[src/rtl/s_box_sequential.sv]
// s_box_sequential
//   Iterative AES S-box engine. The GF(2^8) inverse is computed as x^254 by
//   seven square-and-multiply steps using a combinational carry-less multiply
//   reduced modulo 0x11B. The affine transform is applied after inversion
//   (INV=0, forward S-box). The inverse affine transform is applied before
//   inversion (INV=1, inverse S-box).
//
// Ports
//   clk       in   rising-edge clock
//   rst       in   asynchronous active-high reset
//   start     in   request, sampled only while busy=0
//   data_in   in   [7:0] input byte, captured on the accepting edge
//   busy      out  high while a transaction is in flight
//   done      out  one-cycle pulse when data_out is updated
//   data_out  out  [7:0] result byte, held until the next done
module s_box_sequential #(
  parameter int unsigned INV = 0
) (
  input  logic       clk,
  input  logic       rst,
  input  logic       start,
  input  logic [7:0] data_in,
  output logic       busy,
  output logic       done,
  output logic [7:0] data_out
);

  typedef enum logic [1:0] {
    IDLE  = 2'd0,
    ITER  = 2'd1,
    FINAL = 2'd2
  } state_t;

  localparam logic [7:0] AFF_C  = 8'h63;
  localparam logic [7:0] IAFF_D = 8'h05;

  state_t     state_q, state_d;
  logic [7:0] sq_q, sq_d;
  logic [7:0] acc_q, acc_d;
  logic [2:0] cnt_q, cnt_d;
  logic       busy_q, busy_d;
  logic       done_q, done_d;
  logic [7:0] dout_q, dout_d;
  logic [7:0] t;

  // Carry-less 8x8 product to 15 bits, then reduction modulo x^8+x^4+x^3+x+1.
  function automatic logic [7:0] gf_mul(input logic [7:0] a, input logic [7:0] b);
    logic [14:0] p;
    p = '0;
    for (int unsigned i = 0; i < 8; i++) begin
      if (b[i]) p = p ^ (15'(a) << i);
    end
    // Clear bits 14..8 from the top down.
    for (int unsigned k = 0; k < 7; k++) begin
      if (p[14-k]) p = p ^ (15'h011B << (6 - k));
    end
    return p[7:0];
  endfunction

  function automatic logic [7:0] affine(input logic [7:0] a);
    logic [7:0] b;
    b = '0;
    for (int unsigned i = 0; i < 8; i++) begin
      b[i] = a[i] ^ a[(i+4)%8] ^ a[(i+5)%8] ^ a[(i+6)%8] ^ a[(i+7)%8] ^ AFF_C[i];
    end
    return b;
  endfunction

  function automatic logic [7:0] inv_affine(input logic [7:0] a);
    logic [7:0] b;
    b = '0;
    for (int unsigned i = 0; i < 8; i++) begin
      b[i] = a[(i+2)%8] ^ a[(i+5)%8] ^ a[(i+7)%8] ^ IAFF_D[i];
    end
    return b;
  endfunction

  always_ff @(posedge clk or posedge rst) begin
    if (rst) begin
      state_q <= IDLE;
      sq_q    <= '0;
      acc_q   <= '0;
      cnt_q   <= '0;
      busy_q  <= 1'b0;
      done_q  <= 1'b0;
      dout_q  <= '0;
    end else begin
      state_q <= state_d;
      sq_q    <= sq_d;
      acc_q   <= acc_d;
      cnt_q   <= cnt_d;
      busy_q  <= busy_d;
      done_q  <= done_d;
      dout_q  <= dout_d;
    end
  end

  always_comb begin
    state_d = state_q;
    sq_d    = sq_q;
    acc_d   = acc_q;
    cnt_d   = cnt_q;
    busy_d  = busy_q;
    done_d  = 1'b0;
    dout_d  = dout_q;
    t       = gf_mul(sq_q, sq_q);

    case (state_q)
      IDLE: begin
        if (start) begin
          sq_d    = (INV != 0) ? inv_affine(data_in) : data_in;
          acc_d   = 8'h01;
          cnt_d   = '0;
          busy_d  = 1'b1;
          state_d = ITER;
        end
      end
      ITER: begin
        // Step k multiplies in x^(2^k); after seven steps acc = x^254 = x^-1.
        sq_d  = t;
        acc_d = gf_mul(acc_q, t);
        cnt_d = cnt_q + 3'd1;
        if (cnt_q == 3'd6) state_d = FINAL;
      end
      FINAL: begin
        dout_d  = (INV != 0) ? acc_q : affine(acc_q);
        done_d  = 1'b1;
        busy_d  = 1'b0;
        state_d = IDLE;
      end
      default: state_d = IDLE;
    endcase
  end

  assign busy     = busy_q;
  assign done     = done_q;
  assign data_out = dout_q;

endmodule

[config.mk]
export PLATFORM = asap7
export DESIGN_NAME = s_box_sequential
export DESIGN_NICKNAME = d
export VERILOG_FILES = /design/src/rtl/s_box_sequential.sv
export SDC_FILE = /design/constraint.sdc
export NUM_CORES = 1
export LEC_CHECK = 0
export BUFFER_PORTS_ARGS = -buffer_cell BUFx2_ASAP7_75t_R
export CAP_MARGIN = 20
export CORE_MARGIN = 1
export CORE_UTILIZATION = 51
export CORNER = WC
export CTS_CLUSTER_DIAMETER = 20
export DETAILED_ROUTE_END_ITERATION = 8
export PLACE_DENSITY = 0.71
export SLEW_MARGIN = 15
export SYNTH_ARGS = -nofsm -noshare
export SYNTH_HDL_FRONTEND = slang
export SYNTH_SLANG_ARGS = --single-unit
export TNS_END_PERCENT = 30
[constraint.sdc]
# times in ps, capacitances in fF
create_clock -name clk -period 840 [get_ports clk]
set_input_delay 126 -clock clk [delete_from_list [all_inputs] [get_ports clk]]
set_output_delay 126 -clock clk [all_outputs]
set_load 5 [all_outputs]
Word-level counts from Yosys, hierarchy flattened. Index checks and enable logic that the tools add are counted.

Bits in registers: 31. Input port bits: 11. Output and inout port bits: 10. Logic and storage cells: 135.

Add/sub/neg operators: 1. Equal/unequal tests: 5. Multiplexer cells: 56. Bitwise operators: 60. Reductions and logical operators: 6.

Operator list (number): 15-bit two-way mux (22); 4-bit inverter (14); 8-bit two-way mux (6); 11-bit two-way mux (3); 8-bit case mux with 2 select lines (2); 10-bit two-way mux (3); 15-bit by 10-bit XOR with 15-bit output (2); 15-bit by 11-bit XOR with 15-bit output (2); 15-bit by 12-bit XOR with 15-bit output (2); 15-bit by 13-bit XOR with 15-bit output (2); 15-bit by 14-bit XOR with 15-bit output (2); 15-bit XOR (2); 1-bit XOR (28); 9-bit two-way mux (3); 15-bit by 9-bit XOR with 15-bit output (1); 14-bit two-way mux (1); 7-bit two-way mux (2); 13-bit two-way mux (1); 12-bit two-way mux (1); 6-bit two-way mux (2); 5-bit two-way mux (2); 8-bit by 9-bit XOR with 9-bit output (1); 3-bit case mux with 2 select lines (1); 2-bit AND reduction (3); other kinds (13) (20).

Depth between registers and ports, before layout. Gate-level depths: netlist (run 1).

Word-level depth: 73. Gate-level depth with buffers: 12. Mapped depth without buffers: 9.

Least setup slack after synthesis (run 1). OpenSTA, ideal clock, no wires.

Path kind: register to register. Start point: reg sq_q[5]. End point: reg acc_q[4]. Library setup time: 33.0 ps. Data arrival time: 582.2 ps. Data required time: 807.0 ps. Slack: 224.8 ps. Stages on the path, launching flop included: 12. Buffers on the path: 2. Cells stage by stage: DFFASRHQNx1 -> BUFx6f -> XOR2x2 -> AND2x2 -> XNOR2x1 -> XNOR2x2 -> XNOR2x2 -> XNOR2x1 -> XOR2x1 -> XNOR2x1 -> AO32x1 -> BUFx3.

Word-level cells in the longest chain between the ends: 57.

Ends and longest elaborated chain: from (decl) (line 38) `logic [7:0] sq_q, sq_d;`; from (signal assigned) (line 89) `sq_q <= sq_d;`; 15-bit by 11-bit XOR with 15-bit output (line 51) `if (b[i]) p = p ^ (15'(a) << i);`; 15-bit two-way mux (line 51); 15-bit by 12-bit XOR with 15-bit output (line 51); 15-bit two-way mux (line 51); 15-bit by 13-bit XOR with 15-bit output (line 51); 15-bit two-way mux (line 51); 15-bit by 14-bit XOR with 15-bit output (line 51); 15-bit two-way mux (line 51); [41 not listed]; 7-bit two-way mux (line 55) `if (p[14-k]) p = p ^ (15'h011B << (6 - k));`; 10-bit two-way mux * (line 108) `case (state_q)`; 4-bit inverter (no source line); 6-bit two-way mux (line 55); 9-bit two-way mux * (line 108); 4-bit inverter (no source line); 5-bit two-way mux * (line 55); 8-bit case mux with 2 select lines * (line 108); to (signal assigned) (line 82) `acc_q <= '0;`; to (signal assigned) (line 90) `acc_q <= acc_d;`; to (decl) (line 39) `logic [7:0] acc_q, acc_d;`.

Every way passes the cells marked *; elsewhere a longest branch is shown, timed or not. The select of a mux whose other input is x is not followed. A chain may end at the register's enable or synchronous reset.

Worst setup path in the final report (run 1).
Start point: reg sq_q[5]. End point: reg acc_q[1].

Word-level cells in the longest chain between the ends: 55.

Ends and longest elaborated chain (line): 15-bit by 11-bit XOR with 15-bit output (51); 15-bit two-way mux (51); 15-bit by 12-bit XOR with 15-bit output (51); 15-bit two-way mux (51); 15-bit by 13-bit XOR with 15-bit output (51); 15-bit two-way mux (51); 15-bit by 14-bit XOR with 15-bit output (51); 15-bit two-way mux (51); [39 not listed]; 7-bit two-way mux (55); 10-bit two-way mux * (108); 4-bit inverter (no source line); 6-bit two-way mux (55); 9-bit two-way mux * (108); 4-bit inverter (no source line); 5-bit two-way mux * (55); 8-bit case mux with 2 select lines * (108).

Marks and branches as above.

==> flow_metrics.env, run 1 <==
export IMPL_status="finished clean"
export IMPL_yosys_warnings=1
export IMPL_dieHeight_um=11.6
export IMPL_worst_slew_pin_slew_ps=201
export IMPL_syn_area_per_cell_um2=0.136
export IMPL_required_ps=883
export IMPL_cts_tree="done"
export IMPL_final_cells=452
export IMPL_postCtsSetupRepairBufs=0
export IMPL_ys_ff_latch=31
export IMPL_viasPerCell=6.29
export IMPL_m2_length_um=288
export IMPL_finalWirelength_um=788
export IMPL_track_usage=0.0734
export IMPL_first_global_vias=2613
export IMPL_nets=392
export IMPL_antenna_cells=0
export IMPL_synthFlopType="DFFASRHQNx1"
export IMPL_reg2reg_setup_slack_ps=173
export IMPL_crit_end="acc_q[1]$_DFFE_PP0P_"
export IMPL_worstSetupPathType="register to register"
export IMPL_cts_buffers=5
export IMPL_slowest_stage="DFFASRHQNx1"
export IMPL_fin_tns_setup_ps=0
export IMPL_cp_depth=9
export IMPL_fin_crit_ps=667
export IMPL_ys_async_sr_fraction=1.00
export IMPL_drtIter0Drc=86
export IMPL_cp_max_fo=11
export IMPL_critPathMaxStageDelay_ps=160
export IMPL_clock_sinks=31
export IMPL_drtPass1Iterations=3
export IMPL_grt_first_pass_wirelength_um=1270
export IMPL_syn_area_um2=46.8
export IMPL_cts_hold_buffers=0
export IMPL_worst_slack_ps=173
export IMPL_clock_tree_root_cell="BUFx2"
export IMPL_synthToLayoutAreaGrowth_pct=7.58
export IMPL_dpl_worst_slack_ps=181
export IMPL_initial_core_util=0.521
export IMPL_h_tree_depth=2
export IMPL_place_inst=444
export IMPL_drcViolationCount=0
export IMPL_insertion_delay_ps=78
export IMPL_clock_fmax_mhz=1500
export IMPL_reg2reg_depth=9
export IMPL_ant_nets=0
export IMPL_critPathBufInv=0
export IMPL_dr_wl_m3_um=412
export IMPL_hold_path_class="input port to async pin"
export IMPL_final_layout_size_suffix_gt1_frac=0.387
export IMPL_rr_endpoint="acc_q[1]$_DFFE_PP0P_"
export IMPL_timing_rr_start="sq_q[5]$_DFFE_PP0P_"
export IMPL_routabilityCongestion=0.553
export IMPL_m4_length_um=75
export IMPL_dieWidth_um=11.6
export IMPL_path_cells="XNOR2x2 -> NOR2x1 -> XNOR2x2 -> XNOR2x1 -> XNOR2x1 -> XNOR2x1 -> XOR2x1 -> XNOR2x2 -> OAI22x1"
export IMPL_ys_types=34
export IMPL_cts_resized_gates=0
export IMPL_slew_violations=0
export IMPL_setup_viol=0
export IMPL_rsz0062_at_grt="no"
export IMPL_finClkSkew_ps=7.94
export IMPL_cp_startpoint="sq_q[5]$_DFFE_PP0P_"
export IMPL_ioPinCount=21
export IMPL_slew_headroom=0.372
export IMPL_post_drt_wl_per_cell_um=1.74
export IMPL_cp_start_kind="register"
export IMPL_ys_seq_area_frac=0.251
export IMPL_min_period_over_period=0.794
export IMPL_grt_max_degree=32
export IMPL_end_kind="register"
export IMPL_grt_ovfl_total=0
export IMPL_hold_viol=0
export IMPL_dr_total_vias=2842
export IMPL_place_hpwl_um=616
export IMPL_dieArea_um2=134
export IMPL_portBuffers=20
export IMPL_synth_cells=343
export IMPL_drv_cap=0
export IMPL_rows=35
export IMPL_core_area_um2=89.8
export IMPL_clock_path_buffers=2
export IMPL_clk_pin_slew_ps=48
export IMPL_cp_top_family="XOR/XNOR gates"
export IMPL_crit_arrival_ps=710
cell usage after synthesis (all sizes together) (2+ instances only):
cell type  number  area, um2
AND2           20       1.81
AND3           13       1.14
AO21           20       1.75
AO221           7       1.04
AO32            6      0.700
AOI22           2      0.292
BUF            24       2.45
DFFASRHQN      31       11.8
INV            34       1.49
NAND2          12       1.05
NOR2           39       3.41
NOR3            2      0.321
OA21           11       1.12
OAI21           4      0.467
OAI22           2      0.292
OR2             4      0.350
OR3             8      0.700
OR4             2      0.204
XNOR2          87       14.2
XOR2           11       1.78
worst min path at each step:
stage | from | endpoint | slack [ps] | cells past startpoint
2_1_floorplan | sq_q[0]$_DFFE_PP0P_ | sq_q[0]$_DFFE_PP0P_ | 115 | 2
3_3_place_gp | data_out[5]$_DFFE_PP0P_ | data_out[5]$_DFFE_PP0P_ | 106 | 2
6_report | rst | data_out[3]$_DFFE_PP0P_ | 88 | 2
5_1_grt | data_in[3] | sq_q[3]$_DFFE_PP0P_ | 84 | 2
4_1_cts | data_in[3] | sq_q[3]$_DFFE_PP0P_ | 88 | 2
3_5_place_dp | data_out[5]$_DFFE_PP0P_ | data_out[5]$_DFFE_PP0P_ | 106 | 2
routing by layer:
layer  vias to the layer above  share of wire  global-route usage
M5                           0          0.014              0.0120
M2                        1570           0.37               0.170
M3                         163           0.52               0.156
M1                        1095              -                   -
M7                           -              0                   0
M4                          14          0.095              0.0172
M6                           0              0                   0
cells in the final DEF, fill, tap and decap left out, drive strengths merged:
master     instances
AOI21              1
BUF               32
AO22               1
AND3              13
OR4                2
DFFASRHQN         31
NOR3               2
OAI22              2
AO221              7
XOR2              11
NAND2             12
TIEHI             31
INV               35
OR2                4
OAI21              4
AND2              20
OA21              11
AO32               6
OA211              1
XNOR2             87
NOR2              39
AO21              20
OR3                8
AOI22              2
state kept, by name (all words and copies together), names as in the netlist:
signal	cells
cnt_q	3
acc_q	8
done	1
sq_q	8
state_q	2
busy	1
data_out	8
cell families (layout without fill, tap and decap cells):
family / after synthesis / in the layout / share of synthesized area
and+or+nand+nor: 100 / 100 / 0.192
other: 1 / 31 / 0.000935
AOI/OAI and AO/OA: 55 / 55 / 0.129
xor gates and xnor gates: 98 / 98 / 0.343
DFF: 31 / 31 / 0.251
buffers and inverters: 58 / 67 / 0.0842
final cells by class:
class,count,area [um2]
Clock buffer,7,0.714
Clock inverter,1,0.0875
Fill cell,487,39.5
Inverter,34,1.50
Multi-Input combinational cell,253,31.0
Sequential cell,31,11.8
Tap cell,70,2.04
Tie cell,31,1.36
Timing Repair Buffer,25,1.82
worst reg2reg max path: stages (launching register included):
cell and delay (ps):
DFFASRHQNx1 160, XNOR2x2 104, NOR2x1 28, XNOR2x2 66
XNOR2x1 43, XNOR2x1 40, XNOR2x1 50, XOR2x1 58
XNOR2x2 64, OAI22x1 20
per-stage QoR:
stage          hold WS (ps)   util  area (um2)
5_1_grt                83.6  0.560        50.3
3_5_place_dp            106  0.551        49.5
6_report               87.9  0.560        50.3
4_1_cts                87.9  0.560        50.3
3_3_place_gp            106  0.551        49.5
2_1_floorplan           115      -        48.1
Power of run 1 is left out: the tool's default activity adds up to more than one toggle a clock period on the data nets, which glitch-free logic cannot reach.
==> run 2: changes to the inputs <==
clock period = 634 ps   (was 840 ps; I/O delays follow)
==> flow_metrics.env, run 2 (synthesized netlist as in run 1, its figures left out) <==
export IMPL_status="finished clean"
export IMPL_viasPerCell=6.30
export IMPL_critPathBufInv=1
export IMPL_dieArea_um2=134
export IMPL_layout_common_cells="XNOR2x2 (67), BUFx2 (50), NOR2x1 (39)"
export IMPL_multiInputGateArea_um2=31.0
export IMPL_grt_max_degree=32
export IMPL_nets=414
export IMPL_clock_tree_root_cell="BUFx2"
export IMPL_ant_nets=0
export IMPL_drv_cap=0
export IMPL_setup_viol=0
export IMPL_antenna_cells=0
export IMPL_synthToLayoutAreaGrowth_pct=11.1
export IMPL_reg2reg_setup_slack_ps=19
export IMPL_critPathMaxStageDelay_ps=123
export IMPL_cts_tree="done"
export IMPL_slowest_stage="DFFASRHQNx1"
export IMPL_end_kind="register"
export IMPL_ioPinCount=21
export IMPL_initial_core_util=0.521
export IMPL_finalWirelength_um=889
export IMPL_hold_viol=0
export IMPL_required_ps=678
export IMPL_grt_ovfl_total=0
export IMPL_fin_tns_setup_ps=0
export IMPL_first_global_vias=2814
export IMPL_dieWidth_um=11.6
export IMPL_fin_crit_ps=615
export IMPL_clock_path_buffers=2
export IMPL_place_hpwl_um=678
export IMPL_worst_hold_path_endpoint="sq_q[0]$_DFFE_PP0P_"
export IMPL_rr_endpoint="acc_q[1]$_DFFE_PP0P_"
export IMPL_cp_startpoint="sq_q[7]$_DFFE_PP0P_"
export IMPL_final_layout_size_suffix_gt1_frac=0.421
export IMPL_drtIter0Drc=55
export IMPL_rows=35
export IMPL_cts_resized_gates=0
export IMPL_grt_first_pass_wirelength_um=1420
export IMPL_crit_arrival_ps=660
export IMPL_dr_total_vias=2987
export IMPL_cp_start_kind="register"
export IMPL_hp_start="data_in[0]"
export IMPL_post_drt_wl_per_cell_um=1.88
export IMPL_clock_fmax_mhz=1630
export IMPL_core_area_um2=89.8
export IMPL_insertion_delay_ps=78
export IMPL_finClkSkew_ps=9.55
export IMPL_dieHeight_um=11.6
export IMPL_routabilityCongestion=0.581
export IMPL_h_tree_depth=2
export IMPL_portBuffers=20
export IMPL_rsz0062_at_grt="no"
export IMPL_min_period_over_period=0.971
export IMPL_slew_violations=0
export IMPL_timing_rr_start="sq_q[7]$_DFFE_PP0P_"
export IMPL_fillers=461
export IMPL_drcViolationCount=0
export IMPL_final_common_cell="XNOR2x2"
export IMPL_cp_max_fo=11
export IMPL_cts_buffers=5
export IMPL_cp_top_family="XOR/XNOR gates"
export IMPL_holdPathStages=4
export IMPL_reg2reg_depth=10
export IMPL_worst_slew_pin_slew_ps=206
export IMPL_clock_sinks=31
export IMPL_worstSetupPathType="register to register"
export IMPL_slew_headroom=0.355
export IMPL_path_cells="BUFx3 -> XNOR2x1 -> XNOR2x2 -> NOR2x1 -> XNOR2x1 -> XNOR2x2 -> XNOR2x1 -> XOR2x1 -> XNOR2x2 -> OAI22x1"
export IMPL_regArea_um2=11.8
export IMPL_clk_pin_slew_ps=53
export IMPL_track_usage=0.0825
export IMPL_drtPass1Iterations=4
export IMPL_hold_path_class="input port to register"
[run 2: changes by cell type in the layout (fill, tap and decap cells not counted), sizes merged]
cell / change
BUF: +22
[run 2: metrics by stage]
step	area, um2	cells	utilization	hold slack, ps	setup slack [ps]
finish	51.9	474	0.578	60.5	18.7
global route	51.9	474	0.578	55.8	3.38
CTS	51.5	468	0.573	59.3	18.7
detailed placement	50.7	460	0.564	107	28.3
global placement	50.7	460	0.564	106	27.4
floorplan	48.1	373	-	115	18.8
[run 2: worst max path at each step]
| stage | end | slack (ps) | cells past startpoint |
|---|---|---|---|
| floorplan | acc_q[4]$_DFFE_PP0P_ | 19 | 11 |
| global placement | acc_q[0]$_DFFE_PP0P_ | 27 | 10 |
| detailed placement | acc_q[6]$_DFFE_PP0P_ | 28 | 9 |
| CTS | acc_q[4]$_DFFE_PP0P_ | 19 | 10 |
| global route | acc_q[6]$_DFFE_PP0P_ | 3 | 9 |
| finish | acc_q[1]$_DFFE_PP0P_ | 19 | 10 |
[run 2: cell type report]
| type | instances | share of cell area |
|---|---|---|
| clock buffer | 7 | 0.0143 |
| clock inverter | 1 | 0.00140 |
| inverter | 34 | 0.0289 |
| multi-input combinational | 253 | 0.597 |
| sequential | 31 | 0.226 |
| tap | 70 | 0.0393 |
| tie | 31 | 0.0261 |
| timing repair buffer | 47 | 0.0665 |
[run 2: tightest hold or removal path: stages]
cell     delay, ps
BUFx2           24
NOR2x1          14
AO221x1         25
INVx1           10
[run 2: metal layers]
metal	wire, um	GRT usage	up-vias
M7	0	0	-
M6	0	0	0
M5	15	0.0135	0
M4	101	0.0208	17
M3	450	0.172	189
M2	322	0.194	1640
M1	-	-	1141
[run 2: what timing repair did]
| item | CTS | global route |
|---|---|---|
| endpoints found under the setup margin | 0 | 1 |
| hold buffers | 0 | 0 |
| setup buffers | 0 | 6 |
Power of run 2 is left out for the same reason.
==> run 3: changes to the inputs <==
BUFFER_PORTS_ARGS = default   (was -buffer_cell BUFx2_ASAP7_75t_R)
CORE_ASPECT_RATIO = 1.1   (was default)
DONT_BUFFER_PORTS = 1   (was default)
PLACE_DENSITY = 0.69   (was 0.71)
==> flow_metrics.env, run 3 (synthesized netlist as in run 1, its figures left out) <==
export IMPL_grt_ovfl_total=0
export IMPL_cp_max_fo=10
export IMPL_finClkSkew_ps=8.75
export IMPL_finalWirelength_um=882
export IMPL_worstSetupPathType="register to register"
export IMPL_fin_crit_ps=609
export IMPL_crit_arrival_ps=652
export IMPL_layout_common_cells="XNOR2x2 (67), NOR2x1 (39), INVx1 (33)"
export IMPL_viasPerCell=6.50
export IMPL_dieHeight_um=12.0
export IMPL_cts_tree="done"
export IMPL_cts_hold_buffers=0
export IMPL_rsz0062_at_grt="no"
export IMPL_slew_headroom=0.340
export IMPL_grt_max_degree=32
export IMPL_insertion_delay_ps=77
export IMPL_ant_nets=0
export IMPL_drtIter0Drc=62
export IMPL_dr_total_vias=2933
export IMPL_cp_start_kind="register"
export IMPL_status="finished clean"
export IMPL_min_period_over_period=0.960
export IMPL_h_tree_depth=2
export IMPL_dieWidth_um=11.1
export IMPL_grt_first_pass_wirelength_um=1420
export IMPL_slew_violations=0
export IMPL_nets=389
export IMPL_track_usage=0.0831
export IMPL_clk_pin_slew_ps=54
export IMPL_place_hpwl_um=670
export IMPL_required_ps=678
export IMPL_worst_slack_ps=25.4
export IMPL_portBuffers=0
export IMPL_synthToLayoutAreaGrowth_pct=7.48
export IMPL_initial_core_util=0.530
export IMPL_clock_path_buffers=2
export IMPL_dieArea_um2=134
export IMPL_clock_sinks=31
export IMPL_dpl_worst_slack_ps=15.9
export IMPL_drtPass1Iterations=3
export IMPL_first_global_vias=2758
export IMPL_worst_slew_pin_slew_ps=211
export IMPL_setup_viol=0
export IMPL_postCtsSetupRepairBufs=0
export IMPL_rows=36
export IMPL_post_drt_wl_per_cell_um=1.96
export IMPL_fin_tns_setup_ps=0
export IMPL_stdcell_area_um2=50.3
export IMPL_final_common_cell="XNOR2x2"
export IMPL_end_kind="register"
export IMPL_clock_tree_root_cell="BUFx2"
export IMPL_final_layout_size_suffix_gt1_frac=0.383
export IMPL_routabilityCongestion=0.560
export IMPL_drv_cap=0
export IMPL_hold_path_class="input port to async pin"
export IMPL_place_area_um2=49.1
export IMPL_core_area_um2=88.2
export IMPL_drcViolationCount=0
export IMPL_ioPinCount=21
export IMPL_holdWs_ps=29.1
export IMPL_cts_resized_gates=0
export IMPL_clock_fmax_mhz=1640
export IMPL_antenna_cells=0
export IMPL_cts_buffers=5
export IMPL_hold_viol=0
-- run 3: final cells by class --
class                   instances  area [um2]
well taps                      72        2.10
tie cells                      31        1.36
clock buffers                   7       0.744
repair buffers                 22        1.71
inverters                      34        1.50
clock inverters                 1      0.0729
fillers                       480        37.9
flip-flops and latches         31        11.8
multi-input cells             253        31.0
-- run 3: worst max-delay path, cell delays in order (launching register included) --
cell	delay [ps]
DFFASRHQNx1	93
BUFx3	50
XOR2x2	79
AND2x4	40
XNOR2x2	61
XNOR2x1	35
XNOR2x1	45
XNOR2x1	42
XOR2x1	49
XNOR2x2	62
OAI22x1	20
-- run 3: per-stage QoR --
stage,util,std cells
2_1_floorplan,-,373
3_3_place_gp,0.556,439
3_5_place_dp,0.556,439
4_1_cts,0.566,447
5_1_grt,0.570,451
6_report,0.570,451
-- run 3: worst paths after layout --
check	startpoint	depth (start not counted)	endpoint	slack, ps
setup / recovery	sq_q[6]$_DFFE_PP0P_	10	acc_q[1]$_DFFE_PP0P_	25
hold / removal	rst	1	done$_DFF_PP0_	29
setup reg to reg	sq_q[6]$_DFFE_PP0P_	10	acc_q[1]$_DFFE_PP0P_	25
hold reg to reg	acc_q[5]$_DFFE_PP0P_	2	acc_q[5]$_DFFE_PP0P_	118
max in group asynchronous	rst	1	sq_q[2]$_DFFE_PP0P_	546
min in group clk	data_in[3]	1	sq_q[3]$_DFFE_PP0P_	34
-- run 3: routing by layer --
| layer | up-vias | GRT usage | wire length [um] |
|---|---|---|---|
| M1 | 1084 | - | - |
| M2 | 1663 | 0.190 | 314 |
| M3 | 163 | 0.175 | 467 |
| M4 | 23 | 0.0218 | 83 |
| M5 | 0 | 0.0149 | 17 |
| M6 | 0 | 0 | 0 |
| M7 | - | 0 | 0 |
Power of run 3 is left out for the same reason.
